File: src/rtl/remote_update_seq.sv
// remote_update_seq: command sequencer for the remote-update core.
// Boot-address/watchdog writes, parameter reads and watchdog kicks.
module remote_update_seq #(
    parameter logic [23:0] BOOT_ADDR  = 24'h040000,
    parameter bit          AUTO_BOOT  = 1'b1,
    parameter bit          WD_EN      = 1'b0,
    parameter logic [11:0] WD_TIMEOUT = 12'h100,
    parameter int          BUSY_TO    = 1023
) (
    input  logic        clk,
    input  logic        rst,
    input  logic        i_bootapp,
    input  logic        i_cmd_valid,
    output logic        o_cmd_ready,
    input  logic [1:0]  i_cmd_op,
    input  logic [2:0]  i_cmd_param,
    input  logic [23:0] i_cmd_addr,
    output logic        o_rsp_valid,
    output logic        o_rsp_err,
    output logic [23:0] o_rsp_data,
    output logic [2:0]  o_ru_param,
    output logic [23:0] o_ru_data_in,
    output logic        o_ru_write,
    output logic        o_ru_read,
    output logic        o_ru_reconfig,
    output logic        o_ru_rst_timer,
    input  logic        i_ru_busy,
    input  logic [23:0] i_ru_data_out
);
    localparam int TW = $clog2(BUSY_TO + 1);

    typedef enum logic [2:0] {
        S_IDLE, S_SETUP, S_REQ, S_WAIT,
        S_RECONF, S_DONE, S_KICK, S_ERR
    } state_t;

    state_t        r_state;
    logic [1:0]    r_step;
    logic          r_is_read;
    logic          r_auto;
    logic          r_auto_err;
    logic          r_kick;
    logic [2:0]    r_rd_param;
    logic [23:0]   r_addr;
    logic [TW-1:0] r_timer;
    logic          r_rsp_valid;
    logic          r_rsp_err;
    logic [23:0]   r_rsp_data;
    logic [2:0]    r_ru_param;
    logic [23:0]   r_ru_data_in;
    logic          r_ru_write;
    logic          r_ru_read;
    logic          r_ru_reconfig;
    logic          r_ru_rst_timer;

    logic [2:0]  w_param;
    logic [23:0] w_data;
    logic        w_last;
    logic        w_to;

    // BOOT step table: ANF, ADDR, then optional watchdog timeout/enable
    always_comb begin
        w_param = r_rd_param;
        w_data  = 24'h0;
        if (!r_is_read) begin
            unique case (r_step)
                2'd0: begin w_param = 3'b101; w_data = 24'h1; end
                2'd1: begin w_param = 3'b100; w_data = r_addr; end
                2'd2: begin w_param = 3'b010; w_data = {12'h0, WD_TIMEOUT}; end
                2'd3: begin w_param = 3'b011; w_data = 24'h1; end
            endcase
        end
    end

    assign w_last = (r_step == (WD_EN ? 2'd3 : 2'd1));
    assign w_to   = (r_timer == TW'(BUSY_TO - 1));

    always_ff @(posedge clk) begin
        if (rst) begin
            r_state        <= AUTO_BOOT ? S_SETUP : S_IDLE;
            r_auto         <= AUTO_BOOT;
            r_auto_err     <= 1'b0;
            r_step         <= 2'd0;
            r_is_read      <= 1'b0;
            r_kick         <= 1'b0;
            r_rd_param     <= 3'd0;
            r_addr         <= BOOT_ADDR;
            r_timer        <= '0;
            r_rsp_valid    <= 1'b0;
            r_rsp_err      <= 1'b0;
            r_rsp_data     <= 24'h0;
            r_ru_param     <= 3'd0;
            r_ru_data_in   <= 24'h0;
            r_ru_write     <= 1'b0;
            r_ru_read      <= 1'b0;
            r_ru_reconfig  <= 1'b0;
            r_ru_rst_timer <= 1'b0;
        end else begin
            r_rsp_valid   <= 1'b0;
            r_rsp_err     <= 1'b0;
            r_ru_reconfig <= 1'b0;
            unique case (r_state)
                S_IDLE: if (i_cmd_valid) begin
                    r_auto    <= 1'b0;
                    r_step    <= 2'd0;
                    r_timer   <= '0;
                    r_is_read <= 1'b0;
                    r_kick    <= 1'b0;
                    unique case (i_cmd_op)
                        2'd0: begin
                            r_addr  <= (i_cmd_addr == 24'h0) ? BOOT_ADDR : i_cmd_addr;
                            r_state <= S_SETUP;
                        end
                        2'd1: begin
                            r_is_read  <= 1'b1;
                            r_rd_param <= i_cmd_param;
                            r_state    <= S_SETUP;
                        end
                        2'd2: begin
                            r_ru_rst_timer <= 1'b1;
                            r_state        <= S_KICK;
                        end
                        default: r_state <= S_DONE;
                    endcase
                end
                // hold off the request while the core is still busy
                S_SETUP: begin
                    r_ru_param   <= w_param;
                    r_ru_data_in <= w_data;
                    if (!i_ru_busy) begin
                        r_ru_write <= !r_is_read;
                        r_ru_read  <= r_is_read;
                        r_timer    <= '0;
                        r_state    <= S_REQ;
                    end else if (w_to) begin
                        r_state <= S_ERR;
                    end else begin
                        r_timer <= r_timer + TW'(1);
                    end
                end
                S_REQ: begin
                    if (i_ru_busy) begin
                        r_ru_write <= 1'b0;
                        r_ru_read  <= 1'b0;
                        r_timer    <= '0;
                        r_state    <= S_WAIT;
                    end else if (w_to) begin
                        r_ru_write <= 1'b0;
                        r_ru_read  <= 1'b0;
                        r_state    <= S_ERR;
                    end else begin
                        r_timer <= r_timer + TW'(1);
                    end
                end
                S_WAIT: begin
                    if (!i_ru_busy) begin
                        r_timer <= '0;
                        if (r_is_read) begin
                            r_rsp_data <= i_ru_data_out;
                            r_state    <= S_DONE;
                        end else if (w_last) begin
                            r_state <= S_RECONF;
                        end else begin
                            r_step  <= r_step + 2'd1;
                            r_state <= S_SETUP;
                        end
                    end else if (w_to) begin
                        r_state <= S_ERR;
                    end else begin
                        r_timer <= r_timer + TW'(1);
                    end
                end
                S_RECONF: begin
                    r_ru_reconfig <= i_bootapp;
                    r_state       <= S_DONE;
                end
                S_DONE: begin
                    r_rsp_valid <= !r_auto;
                    if (!r_is_read) r_rsp_data <= 24'h0;
                    r_auto  <= 1'b0;
                    r_state <= S_IDLE;
                end
                S_KICK: begin
                    if (!r_kick) begin
                        r_kick <= 1'b1;
                    end else begin
                        r_ru_rst_timer <= 1'b0;
                        r_rsp_valid    <= 1'b1;
                        r_rsp_data     <= 24'h0;
                        r_state        <= S_IDLE;
                    end
                end
                // power-on boot failures are only remembered, never reported
                S_ERR: begin
                    r_auto_err  <= r_auto_err | r_auto;
                    r_rsp_valid <= !r_auto;
                    r_rsp_err   <= !r_auto;
                    if (!r_auto) r_rsp_data <= 24'h0;
                    r_auto  <= 1'b0;
                    r_state <= S_IDLE;
                end
                default: r_state <= S_IDLE;
            endcase
        end
    end

    assign o_cmd_ready    = (r_state == S_IDLE);
    assign o_rsp_valid    = r_rsp_valid;
    assign o_rsp_err      = r_rsp_err;
    assign o_rsp_data     = r_rsp_data;
    assign o_ru_param     = r_ru_param;
    assign o_ru_data_in   = r_ru_data_in;
    assign o_ru_write     = r_ru_write;
    assign o_ru_read      = r_ru_read;
    assign o_ru_reconfig  = r_ru_reconfig;
    assign o_ru_rst_timer = r_ru_rst_timer;
endmodule

File: config.mk
export PLATFORM = asap7
export DESIGN_NAME = remote_update_seq
export DESIGN_NICKNAME = d
export VERILOG_FILES = /design/src/rtl/remote_update_seq.sv
export SDC_FILE = /design/constraint.sdc
export NUM_CORES = 1
export LEC_CHECK = 0
export BUFFER_PORTS_ARGS = -buffer_cell BUFx2_ASAP7_75t_R
export CAP_MARGIN = 10
export CORE_MARGIN = 3
export CORE_UTILIZATION = 40
export CORNER = WC
export CTS_CLUSTER_DIAMETER = 50
export DETAILED_ROUTE_END_ITERATION = 10
export GPL_TIMING_DRIVEN = 0
export PLACE_DENSITY = 0.64
export RECOVER_POWER = 50
export SKIP_LAST_GASP = 1
export SLEW_MARGIN = 10
export SYNTH_ARGS = -nofsm -noshare
export SYNTH_HDL_FRONTEND = slang
export SYNTH_SLANG_ARGS = --single-unit
File: constraint.sdc
# times in ps, capacitances in fF
create_clock -name clk -period 435 [get_ports clk]
set_input_delay 87 -clock clk [delete_from_list [all_inputs] [get_ports clk]]
set_output_delay 87 -clock clk [all_outputs]
set_load 1 [all_outputs]
Yosys cells after proc, flatten, opt, wreduce, memory -nomap -nowiden
Cells that the tools add are included.
- flip-flop bits (word level): 102
- bits in latches: 0
- memory bits (writable): 0
- ROM bits: 0
- output and inout port bits: 58
- memories: 0
- $add $sub $neg: 2
- multiply operators: 0
- div/mod/pow operators: 0
- magnitude comparators: 0
- equal/unequal tests: 24
- shifts and indexed selects: 0
- mux-type cells: 47
- bitwise logic cells: 2
- reductions and logical operators: 29
- operator list (cell ; count):
    24-bit 2-to-1 mux ; 7
    24-bit case mux with 4 select lines ; 1
    24-bit case mux with 3 select lines ; 1
    10-bit 2-to-1 mux ; 4
    10-bit case mux with 3 select lines ; 1
    3-bit 2-to-1 mux ; 9
    24-bit logical NOT ; 1
    3-bit case mux with 7 select lines ; 1
    2-bit != test, second input constant ; 9
    3-bit equality test, second input constant ; 4
    1-bit case mux with 2 select lines ; 6
    3-bit case mux with 4 select lines ; 1
    2-bit OR reduction ; 6
    10-bit by 1-bit adder with 10-bit output, second input constant ; 1
    10-bit equality test, second input constant ; 1
    1-bit 2-to-1 mux ; 10
    2-bit AND reduction ; 5
    3-bit AND reduction ; 3
    2-bit 2-to-1 mux ; 4
    2-bit nonzero test ; 4
    2-bit equality test, second input constant ; 3
    3-bit by 2-bit equality test with 1-bit output, second input constant ; 2
    3-bit case mux with 2 select lines ; 1
    6-bit AND reduction ; 1
    14 further kinds ; 18

Longest topological paths before layout
Gate-level depths: netlist of the first run.
- depth after elaboration: 5
- mapped depth: 9
- mapped depth without buffers: 5

Least setup slack after synthesis of the first run
Ideal clock, no wire load.
- path kind: reg2reg
- start point: register r_state[0]
- end point: register r_addr[10]
- library setup time: 27.6 ps
- arrival time: 393.4 ps
- data required time: 407.4 ps
- slack: 14.0 ps
- stages on the path, launching flop included: 10
- period minus slack after synthesis: 421.0 ps
- path through: DFFHQNx1 > BUFx6f > AND3x1 > BUFx6f > NAND2x2 > OR3x1 > BUFx2 > NAND2x1 > OA211x2 > BUFx2
- longest elaborated chain between the ends: 2
- ends and longest elaborated chain (element ; RTL line ; text):
    from (decl) ; 37 ; state_t r_state;
    from (signal assigned) ; 80 ; r_state <= AUTO_BOOT ? S_SETUP : S_IDLE;
    3-bit logical NOT ; -- ;
    via o_cmd_ready ; 14 ; output logic o_cmd_ready,
    3-bit AND reduction (no line) ; -- ;
    to (signal assigned) ; 111 ; r_addr <= (i_cmd_addr == 24'h0) ? BOOT_ADDR : i_cmd_addr;
    to (decl) ; 44 ; logic [23:0] r_addr;
The timed path passes the listed nets, and every way through them passes these cells.
A chain may end at the register's enable or synchronous reset.

Final worst setup path of the first run
- start point: register r_state[1]
- end point: register r_addr[13]
- longest elaborated chain between the ends: 2
- ends and longest elaborated chain (element ; RTL line ; text):
    3-bit logical NOT ; 102 ; unique case (r_state)
    3-bit AND reduction (no line) ; -- ;
Every way passes these cells.

==> results.md, run 1 <==
- Clock root buffer master: BUFx4
- Largest net degree at the start of global routing: 19
- Worst EP arrival: 534 ps
- Crit path buf inv count: 4
- Final Hold Violating Endpoints: 0
- Compound-cell area share of the yosys netlist: 20.87%
- Top cell family by delay on the critical path: simple AND/OR/NAND/NOR gates
- Via count: 5,188
- Clock H-tree levels: 3
- Relative slew slack: 72.16%
- Pleak: 1.185 uW
- Row Count: 48
- Iter 0 DRT Violations: 101
- Status: finished clean
- Cell Area, Synth: 70.06 um2
- Crit. End Element: flip-flop
- Total Negative Setup Slacks: 0 ps
- Initial Util: 41.03%
- Critical path class: flip-flop to flip-flop
- Worst Max-Slew Pin Slew: 89.07 ps
- Die ar.: 369.9 um2
- Worst Skew: 7.960 ps
- P per Cell Area: 5462 nW/um2
- CP most frequent cell: BUFx6f
- Core ar.: 170.8 um2
- DR vias/cell: 6.526
- Sequential fraction of the synthesis area: 42.46%
- Global route total overflow: 0
- Cell area after layout: 84.64 um2
- Unrepaired setup endpoints after global routing: yes
- Max_cap viols: 0
- Detailed Place HPWL: 1.348 mm
- Post-synth cell types: 31
- Ports: 116
- Worst-path fanout max: 10
- Num CTS Buffers: 9
- Syn nets: 614
- # DRC: 0
- Chip Width: 19.23 um
- Slew Viols, Final: 0
- Die Y: 19.23 um
- Ratio of cells with drive above 1 in the final layout: 43.49%
- Period utilization: 99.91%
- Clock Sinks: 102
- Syn Area/Cell: 0.1260 um2
- Hold bufs inserted after CTS: 0
- Worst-path clk slew: 48 ps
- Largest family of logic cells by synthesized area: simple AND/OR/NAND/NOR gates
- Area Growth Syn to Fin: 20.81%
- Layout Nets: 752
- Crit path time final: 434.6 ps
- Pre-antenna DRT Iters: 4
- Simple-gate share of the synthesized area: 23.81%
- Total GRT Usage: 5.397%
- Post-synthesis instance total: 556
- Final Wtd Congestion: 0.5348
- Worst-case clock buffer depth: 2
- Post-route ant nets: 0
- Diodes inserted: 0
- CP max-delay cell: DFFHQNx1
- CP Launch Type: flip-flop
- IO buf count: 114
- #FFs+latches synth: 102
- Xor-xnor portion of the synthesized cell area: 0.9157%
- Placed standard-cell area: 81.17 um2
- Final setup fails: 0
- Wirelength, routed: 1.688 mm
- Worst-case vdd ir drop: 1.819 mV
- First-pass GRT wire length: 2.538 mm
- Max stage delay on crit path: 110 ps
- Vias in the first global route: 4,908
- Worst-Skew Late Latency: 98 ps
- YS warnings: 1
- Drt wl/cell: 2.123 um
- Adder-cell share of the synthesized area: 0%
- Worst hold margin: 9.414 ps
- CTS tree: done
- CP Cell Sequence: AND3x1 -> BUFx6f -> NAND2x2 -> OR3x2 -> BUFx6f -> BUFx4f -> OA211x2 -> BUFx2
- FMAX: 2.301 GHz
- CP required: 534 ps
- Worst Hold Class: input port to flip-flop
## flip-flops by register name, summed over array words and instances (netlist names)
register,count
o_rsp_data,24
o_ru_data_in,24
r_addr,24
r_timer,10
o_ru_param,3
r_rd_param,3
r_state,3
r_step,2
o_rsp_err,1
o_rsp_valid,1
o_ru_read,1
o_ru_reconfig,1
o_ru_rst_timer,1
o_ru_write,1
r_auto,1
r_is_read,1
r_kick,1
## final timing paths
kind,start,to,slack [ps],cells after the start
max,r_state[1]$_SDFFE_PP0P_,r_addr[13]$_SDFFE_PP0P_,0.4,8
min reg2reg,o_ru_param[0]$_SDFFE_PP0P_,o_ru_param[0]$_SDFFE_PP0P_,85,1
min,i_bootapp,o_ru_reconfig$_SDFF_PP0_,9,2
max reg2reg,r_state[1]$_SDFFE_PP0P_,r_addr[13]$_SDFFE_PP0P_,0.4,8
## metrics by stage
stage               power [uW]  utilization [%]  cells  setup slack, ps
floorplan                323.4                -    556            14.02
global placement         348.5            47.53    766           -10.83
detailed placement       349.1            47.53    766           -11.70
CTS                      464.1            49.30    792          0.08554
global route             477.9            49.56    795           -8.006
finish                   462.3            49.56    795           0.3892
## cells in the final DEF, fill, tap and decap left out, types with 2 or more instances in the layout
cell type and instances:
OR2x2 3, AND2x2 37, OA211x2 36, OAI22x1 22, NAND3x1 2, OAI21x1 7, NAND2x1 40, NOR2x1 33
BUFx4 9, AO32x1 6, INVx6 2, OA21x2 8, BUFx4f 2, AOI21x1 5, INVx1 72, OR4x1 8
DFFHQNx1 102, BUFx2 180, AND3x1 39, OR3x1 13, CKINVDCx5p33 2, OR5x1 5, AO21x1 35, NAND2x2 2
XOR2x2 3, AND4x1 2, BUFx6f 8, BUFx3 5, AOI211x1 2
## per-layer routing
layer / global-route usage (%) / wire length [um] / vias up
M2: 11.50 / 653 / 2739
M1: - / - / 2102
M3: 9.510 / 705 / 278
M5: 2.613 / 125 / 0
M6: 0 / 0 / 0
M7: 0 / 0 / -
M4: 3.017 / 203 / 69
## final cells by class
type / count / area, um2
buffer: 67 / 5.570
clock buffer: 10 / 1.035
clock inverter: 6 / 1.050
fill: 921 / 86.12
inverter: 72 / 3.149
multi-input combinational: 315 / 32.02
sequential: 102 / 29.74
tap: 96 / 2.799
timing repair buffer: 127 / 9.273
## worst register-to-register path, stage delays in order (launching register included)
cell and delay, ps:
DFFHQNx1 110, AND3x1 53, BUFx6f 30, NAND2x2 16, OR3x2 70, BUFx6f 39
BUFx4f 37, OA211x2 51, BUFx2 31
## cells in the mapped netlist
cell type / instances / share of area (%)
OAI22x1: 22 / 4.6
INVx1: 72 / 4.5
AO221x1: 1 / 0.21
NAND2x1: 41 / 5.1
DFFHQNx1: 102 / 42
NAND2x2: 1 / 0.21
OA211x2: 36 / 6.0
NOR2x1: 33 / 4.1
BUFx2: 62 / 6.5
AO211x2: 1 / 0.33
XOR2x2: 3 / 0.69
AOI21x1: 5 / 0.83
AOI22x1: 1 / 0.21
XNOR2x2: 1 / 0.23
AO21x1: 35 / 4.4
OA21x2: 8 / 1.2
OR3x1: 14 / 1.7
BUFx4f: 1 / 0.17
OR4x1: 8 / 1.2
OR5x1: 5 / 0.83
AND3x1: 39 / 4.9
AND4x1: 2 / 0.29
AND2x2: 37 / 4.6
OA31x2: 1 / 0.31
OA22x2: 1 / 0.21
OAI21x1: 7 / 1.2
OR2x2: 3 / 0.37
AO32x1: 6 / 1.0
NAND3x1: 2 / 0.46
AOI211x1: 2 / 0.50
BUFx6f: 4 / 0.83
## power by group
group	leakage [uW]	internal (uW)	switching [uW]
Clock	0.0276	40.5	78.6
Sequential	0.263	233	6.19
Combinational	0.895	47.9	55.3
Total	1.19	321	140
## what timing repair did
item	CTS	global route
gates cloned	1	0
gates resized for setup	8	10
pin swaps	2	1
setup buffers	9	3
endpoints found under the setup margin	41	62
## cells by family after synthesis
logic type      count (synthesis)
simple gates                  185
buf+inv                       139
compound gates                126
flops                         102
xor+xnor                        4
Power figures use the tool's default switching activity.
==> run 2: changes to the inputs <==
--- a/config.mk
+++ b/config.mk
@@ -5,11 +5,12 @@
 export SDC_FILE = /design/constraint.sdc
 export NUM_CORES = 1
 export LEC_CHECK = 0
-export BUFFER_PORTS_ARGS = -buffer_cell BUFx2_ASAP7_75t_R
+export BUFFER_PORTS_ARGS = -buffer_cell BUFx4_ASAP7_75t_R
 export CAP_MARGIN = 10
 export CORE_MARGIN = 3
 export CORE_UTILIZATION = 40
 export CORNER = WC
+export CTS_BUF_LIST = BUFx8_ASAP7_75t_R
 export CTS_CLUSTER_DIAMETER = 50
 export DETAILED_ROUTE_END_ITERATION = 10
 export GPL_TIMING_DRIVEN = 0
==> constraint.sdc (replaced) <==
# times in ps, capacitances in fF
create_clock -name clk -period 435 [get_ports clk]
set_input_delay 108.75 -clock clk [delete_from_list [all_inputs] [get_ports clk]]
set_output_delay 108.75 -clock clk [all_outputs]
set_load 1 [all_outputs]
==> results.md, run 2 (synthesis results as in run 1) <==
- CP Launch Point: r_state[1]$_SDFFE_PP0P_
- Layout Nets: 749
- Final Hold Violating Endpoints: 0
- Post-route ant nets: 0
- Clock H-tree levels: 3
- Final setup fails: 0
- Detailed Place HPWL: 1.351 mm
- Worst-path clk slew: 28 ps
- Commonest non-fill, non-tap cell in the layout: BUFx4
- M2 GRT Util: 12.17%
- Worst Hold Class: input port to flip-flop
- Iter 0 DRT Violations: 139
- Sequential Area: 29.74 um2
- IO buf count: 114
- Status: finished clean
- Diodes inserted: 0
- Grt M4 use: 2.985%
- CP required: 508 ps
- Relative slew slack: 71.88%
- Max_cap viols: 0
- Overall power: 486.8 uW
- Row Count: 48
- Ports: 116
- Via count: 5,087
- Die ar.: 369.9 um2
- Total Negative Setup Slacks: 0 ps
- Worst-path fanout max: 10
- Critical path class: flip-flop to flip-flop
- Unrepaired setup endpoints after global routing: yes
- Worst Skew: 4.116 ps
- DR vias/cell: 6.431
- Pleak: 1.337 uW
- Reg2reg start: r_state[1]$_SDFFE_PP0P_
- CTS tree: done
- Vias in the first global route: 4,811
- Area occupied by multi-input gates: 32.03 um2
- Core ar.: 170.8 um2
- Largest net degree at the start of global routing: 16
- Worst EP arrival: 507 ps
- Worst-case clock buffer depth: 2
- Crit. End Element: flip-flop
- Initial Util: 41.03%
- Period utilization: 99.60%
- FMAX: 2.308 GHz
- Crit path time final: 433.3 ps
- Busiest grt layer: M2
- Fin worst setup slack: 1.719 ps
- Worst-Skew Late Latency: 78 ps
- Hold bufs inserted after CTS: 0
- Worst-case vdd ir drop: 1.712 mV
- Pre-antenna DRT Iters: 4
- Final Wtd Congestion: 0.5270
- Global route total overflow: 0
- CP Launch Type: flip-flop
- Clock root buffer master: BUFx8
- Total GRT Usage: 5.509%
- Slew Viols, Final: 0
- Min-delay src: i_bootapp
- Worst hold margin: 67.97 ps
- Num CTS Buffers: 9
- Wirelength, routed: 1.699 mm
- Die Y: 19.23 um
- Clock Sinks: 102
- Worst Max-Slew Pin Slew: 89.99 ps
- Drt wl/cell: 2.148 um
- First-pass GRT wire length: 2.590 mm
- P per Cell Area: 5540 nW/um2
- Placement Setup Slack: -13.86 ps
- Area Growth Syn to Fin: 25.41%
- Most frequent cells in the layout: BUFx4, DFFHQNx1, INVx1, BUFx2, NAND2x1
- Non-Filler Instances: 791
- Filler cells: 888
- Chip Width: 19.23 um
- Ratio of cells with drive above 1 in the final layout: 43.17%
- Grt M3 use: 9.606%
- # DRC: 0
- Placed cells: 766
## run 2: cell count changes in the layout (fill, tap and decap cells not counted), moves of 4 or more
cell	before	now
BUFx4	9	114
BUFx8	0	10
BUFx6f	8	4
BUFx2	180	63
## run 2: layer usage
| metal | routed length, um | vias up |
|---|---|---|
| M3 | 714 | 268 |
| M4 | 195 | 74 |
| M6 | 0 | 0 |
| M7 | 0 | - |
| M2 | 681 | 2648 |
| M5 | 107 | 2 |
| M1 | - | 2095 |
## run 2: timing repair
item	in CTS	in global routing
gates cloned	0	1
gates resized for setup	2	17
pin swaps	1	4
setup endpoints to repair	40	63
setup buffers	1	8
## run 2: through the flow
| stage | area, um2 | utilization, % |
|---|---|---|
| 4_1_cts | 86.71 | 50.78 |
| 3_3_place_gp | 84.49 | 49.48 |
| 2_1_floorplan | 70.06 | - |
| 6_report | 87.86 | 51.45 |
| 3_5_place_dp | 84.49 | 49.48 |
| 5_1_grt | 87.86 | 51.45 |
## run 2: path summary, 6_finish.rpt
path	to	slack, ps	depth (start not counted)
setup reg to reg	r_addr[18]$_SDFFE_PP1P_	2	8
hold reg to reg	o_ru_param[2]$_SDFFE_PP0P_	86	1
setup / recovery	r_addr[18]$_SDFFE_PP1P_	2	8
hold / removal	o_ru_reconfig$_SDFF_PP0_	68	2
## run 2: report_power, final
part | internal [uW] | switching [uW] | total, uW
Sequential | 235 | 6.24 | 241
Clock | 64.0 | 71.1 | 135
Combinational | 54.8 | 54.7 | 110
## run 2: area by class of cell
class | instances | share of cell area [%]
timing repair buffer | 124 | 14.09
clock buffer | 10 | 1.991
multi-input combinational | 315 | 36.46
tap | 96 | 3.186
inverter | 72 | 3.584
clock inverter | 5 | 0.3651
sequential | 102 | 33.85
buffer | 67 | 6.472
## run 2: worst max-delay path, cell delays in order, from the launching register on
cell	delay [ps]
DFFHQNx1	104
AND3x1	53
BUFx6f	29
NAND2x2	18
OR3x2	69
BUFx6f	41
BUFx12f	31
OR3x1	44
OA21x2	36
==> run 3: changes to the inputs <==
--- a/config.mk
+++ b/config.mk
@@ -5,7 +5,7 @@
 export SDC_FILE = /design/constraint.sdc
 export NUM_CORES = 1
 export LEC_CHECK = 0
-export BUFFER_PORTS_ARGS = -buffer_cell BUFx4_ASAP7_75t_R
+export BUFFER_PORTS_ARGS = -buffer_cell BUFx2_ASAP7_75t_R
 export CAP_MARGIN = 10
 export CORE_MARGIN = 3
 export CORE_UTILIZATION = 40
@@ -16,6 +16,7 @@
 export GPL_TIMING_DRIVEN = 0
 export PLACE_DENSITY = 0.64
 export RECOVER_POWER = 50
+export SETUP_SLACK_MARGIN = 2.0
 export SKIP_LAST_GASP = 1
 export SLEW_MARGIN = 10
 export SYNTH_ARGS = -nofsm -noshare
==> results.md, run 3 (synthesis results as in run 1) <==
- Initial Util: 41.03%
- NetSw: 143.3 uW
- Crit path time final: 429.6 ps
- Vias in the first global route: 4,895
- Clock Sinks: 102
- First-pass GRT wire length: 2.535 mm
- FMAX: 2.328 GHz
- Relative slew slack: 67.99%
- Worst-Skew Late Latency: 80 ps
- Ratio of cells with drive above 1 in the final layout: 43.17%
- Internal power: 351.0 uW
- Largest net degree at the start of global routing: 19
- Fin worst setup slack: 5.448 ps
- Total GRT Usage: 5.423%
- Most frequent cells in the layout: BUFx2, DFFHQNx1, INVx1, NAND2x1, AND3x1
- CTS tree: done
- Combinational share of power: 21.1%
- Placement Setup Slack: -11.70 ps
- Area Growth Syn to Fin: 21.83%
- Worst EP arrival: 507 ps
- Clk pwr share: 30.3%
- Wirelength, routed: 1.705 mm
- Max_cap viols: 0
- Net switching fraction of the power: 28.91%
- Final Wtd Congestion: 0.5348
- Final Hold Violating Endpoints: 0
- Via count: 5,158
- Global route total overflow: 0
- Reg2reg start: r_state[1]$_SDFFE_PP0P_
- Reg-to-Reg End: r_addr[13]$_SDFFE_PP0P_
- Crit path to: r_addr[13]$_SDFFE_PP0P_
- P per Cell Area: 5805 nW/um2
- Critical path class: flip-flop to flip-flop
- Post-route ant nets: 0
- Core ar.: 170.8 um2
- Worst-path fanout max: 10
- Total Negative Setup Slacks: 0 ps
- Status: finished clean
- Pre-antenna DRT Iters: 4
- Non-Filler Instances: 791
- Detailed Place HPWL: 1.348 mm
- Crit. End Element: flip-flop
- Diodes inserted: 0
- Reg2Reg Depth: 8
- CP required: 512 ps
- Worst-path clk slew: 30 ps
- Iter 0 DRT Violations: 85
- Reg2reg setup slack: 5 ps
- Worst-case vdd ir drop: 1.789 mV
- Ports: 116
- # DRC: 0
- Num CTS Buffers: 9
- IO buf count: 114
- Die ar.: 369.9 um2
- Worst Skew: 5.201 ps
- Worst hold margin: 53.25 ps
- Worst-case clock buffer depth: 2
- Layout Nets: 748
- DR vias/cell: 6.521
- Period utilization: 98.75%
- Drt wl/cell: 2.155 um
- Pleak: 1.200 uW
- Worst Hold Class: input port to flip-flop
- Hold bufs inserted after CTS: 0
- Die Y: 19.23 um
- Clock H-tree levels: 3
- Final setup fails: 0
- Slew Viols, Final: 0
- Commonest non-fill, non-tap cell in the layout: BUFx2
- CP Launch Point: r_state[1]$_SDFFE_PP0P_
- Placed cells: 766
- CP Launch Type: flip-flop
- Filler cells: 917
- Sequential share of power: 48.6%
- Chip Width: 19.23 um
- Unrepaired setup endpoints after global routing: yes
- Row Count: 48
- Worst Max-Slew Pin Slew: 102.4 ps
- Clock root buffer master: BUFx8
## run 3: changes by cell type in the layout (fill, tap and decap cells not counted), moves of 2 or more
cell / delta
BUFx6f: +2
BUFx2: +110
INVx2: -2
CKINVDCx5p33: +2
BUFx4: -114
INVx6: +2
## run 3: worst max-delay path, stage by stage, from the launching register on
cell and delay (ps):
DFFHQNx1 104, AND3x1 53, BUFx6f 29, NAND2x2 17, OR3x2 68, BUFx6f 41
BUFx12f 31, OA211x2 48, BUFx2 31
## run 3: final cells by class
cell class | instances | area, um2 | share of cell area [%]
multi-input cells | 316 | 32.15 | 37.67
clock inverters | 6 | 1.050 | 1.230
clock buffers | 10 | 1.750 | 2.050
plain buffers | 60 | 5.205 | 6.098
well taps | 96 | 2.799 | 3.280
inverters | 72 | 3.149 | 3.690
flip-flops and latches | 102 | 29.74 | 34.85
repair buffers | 129 | 9.506 | 11.14
## run 3: power by group through the flow
stage	clock [uW]	combinational (uW)	sequential, uW
detailed placement	0	100	249
CTS	153	102	241
global route	159	110	241
floorplan	0	75.2	248
global placement	0	99.5	249
finish	150	104	241
## run 3: through the flow
step / util (%) / area [um2] / total power [uW]
after floorplan: - / 70.06 / 323.4
after global placement: 47.53 / 81.17 / 348.5
after detailed placement: 47.53 / 81.17 / 349.1
after CTS: 49.48 / 84.49 / 495.8
after global routing: 49.98 / 85.35 / 510.6
final: 49.98 / 85.35 / 495.5
## run 3: layer usage
metal  vias to the layer above  wire, um  track usage [%]
M1                        2096         -                -
M2                        2746       673            11.45
M3                         246       708            9.405
M4                          70       186            2.922
M5                           0       137            3.058
M6                           0         0                0
M7                           -         0                0
## run 3: timing repair
item                                    CTS  global route
pin swaps                                 1             6
resized for setup                         3            17
gates cloned                              1             2
setup buffers                             5             8
endpoints found under the setup margin   40            64
## run 3: worst min path at each step
| stage | startpoint | endpoint | slack (ps) | depth (start not counted) |
|---|---|---|---|---|
| floorplan | o_ru_param[0]$_SDFFE_PP0P_ | o_ru_param[0]$_SDFFE_PP0P_ | 82 | 1 |
| global placement | o_ru_param[2]$_SDFFE_PP0P_ | o_ru_param[2]$_SDFFE_PP0P_ | 85 | 1 |
| detailed placement | o_ru_param[0]$_SDFFE_PP0P_ | o_ru_param[0]$_SDFFE_PP0P_ | 85 | 1 |
| CTS | i_bootapp | o_ru_reconfig$_SDFF_PP0_ | 50 | 2 |
| global route | i_bootapp | o_ru_reconfig$_SDFF_PP0_ | 48 | 2 |
| finish | i_bootapp | o_ru_reconfig$_SDFF_PP0_ | 53 | 2 |
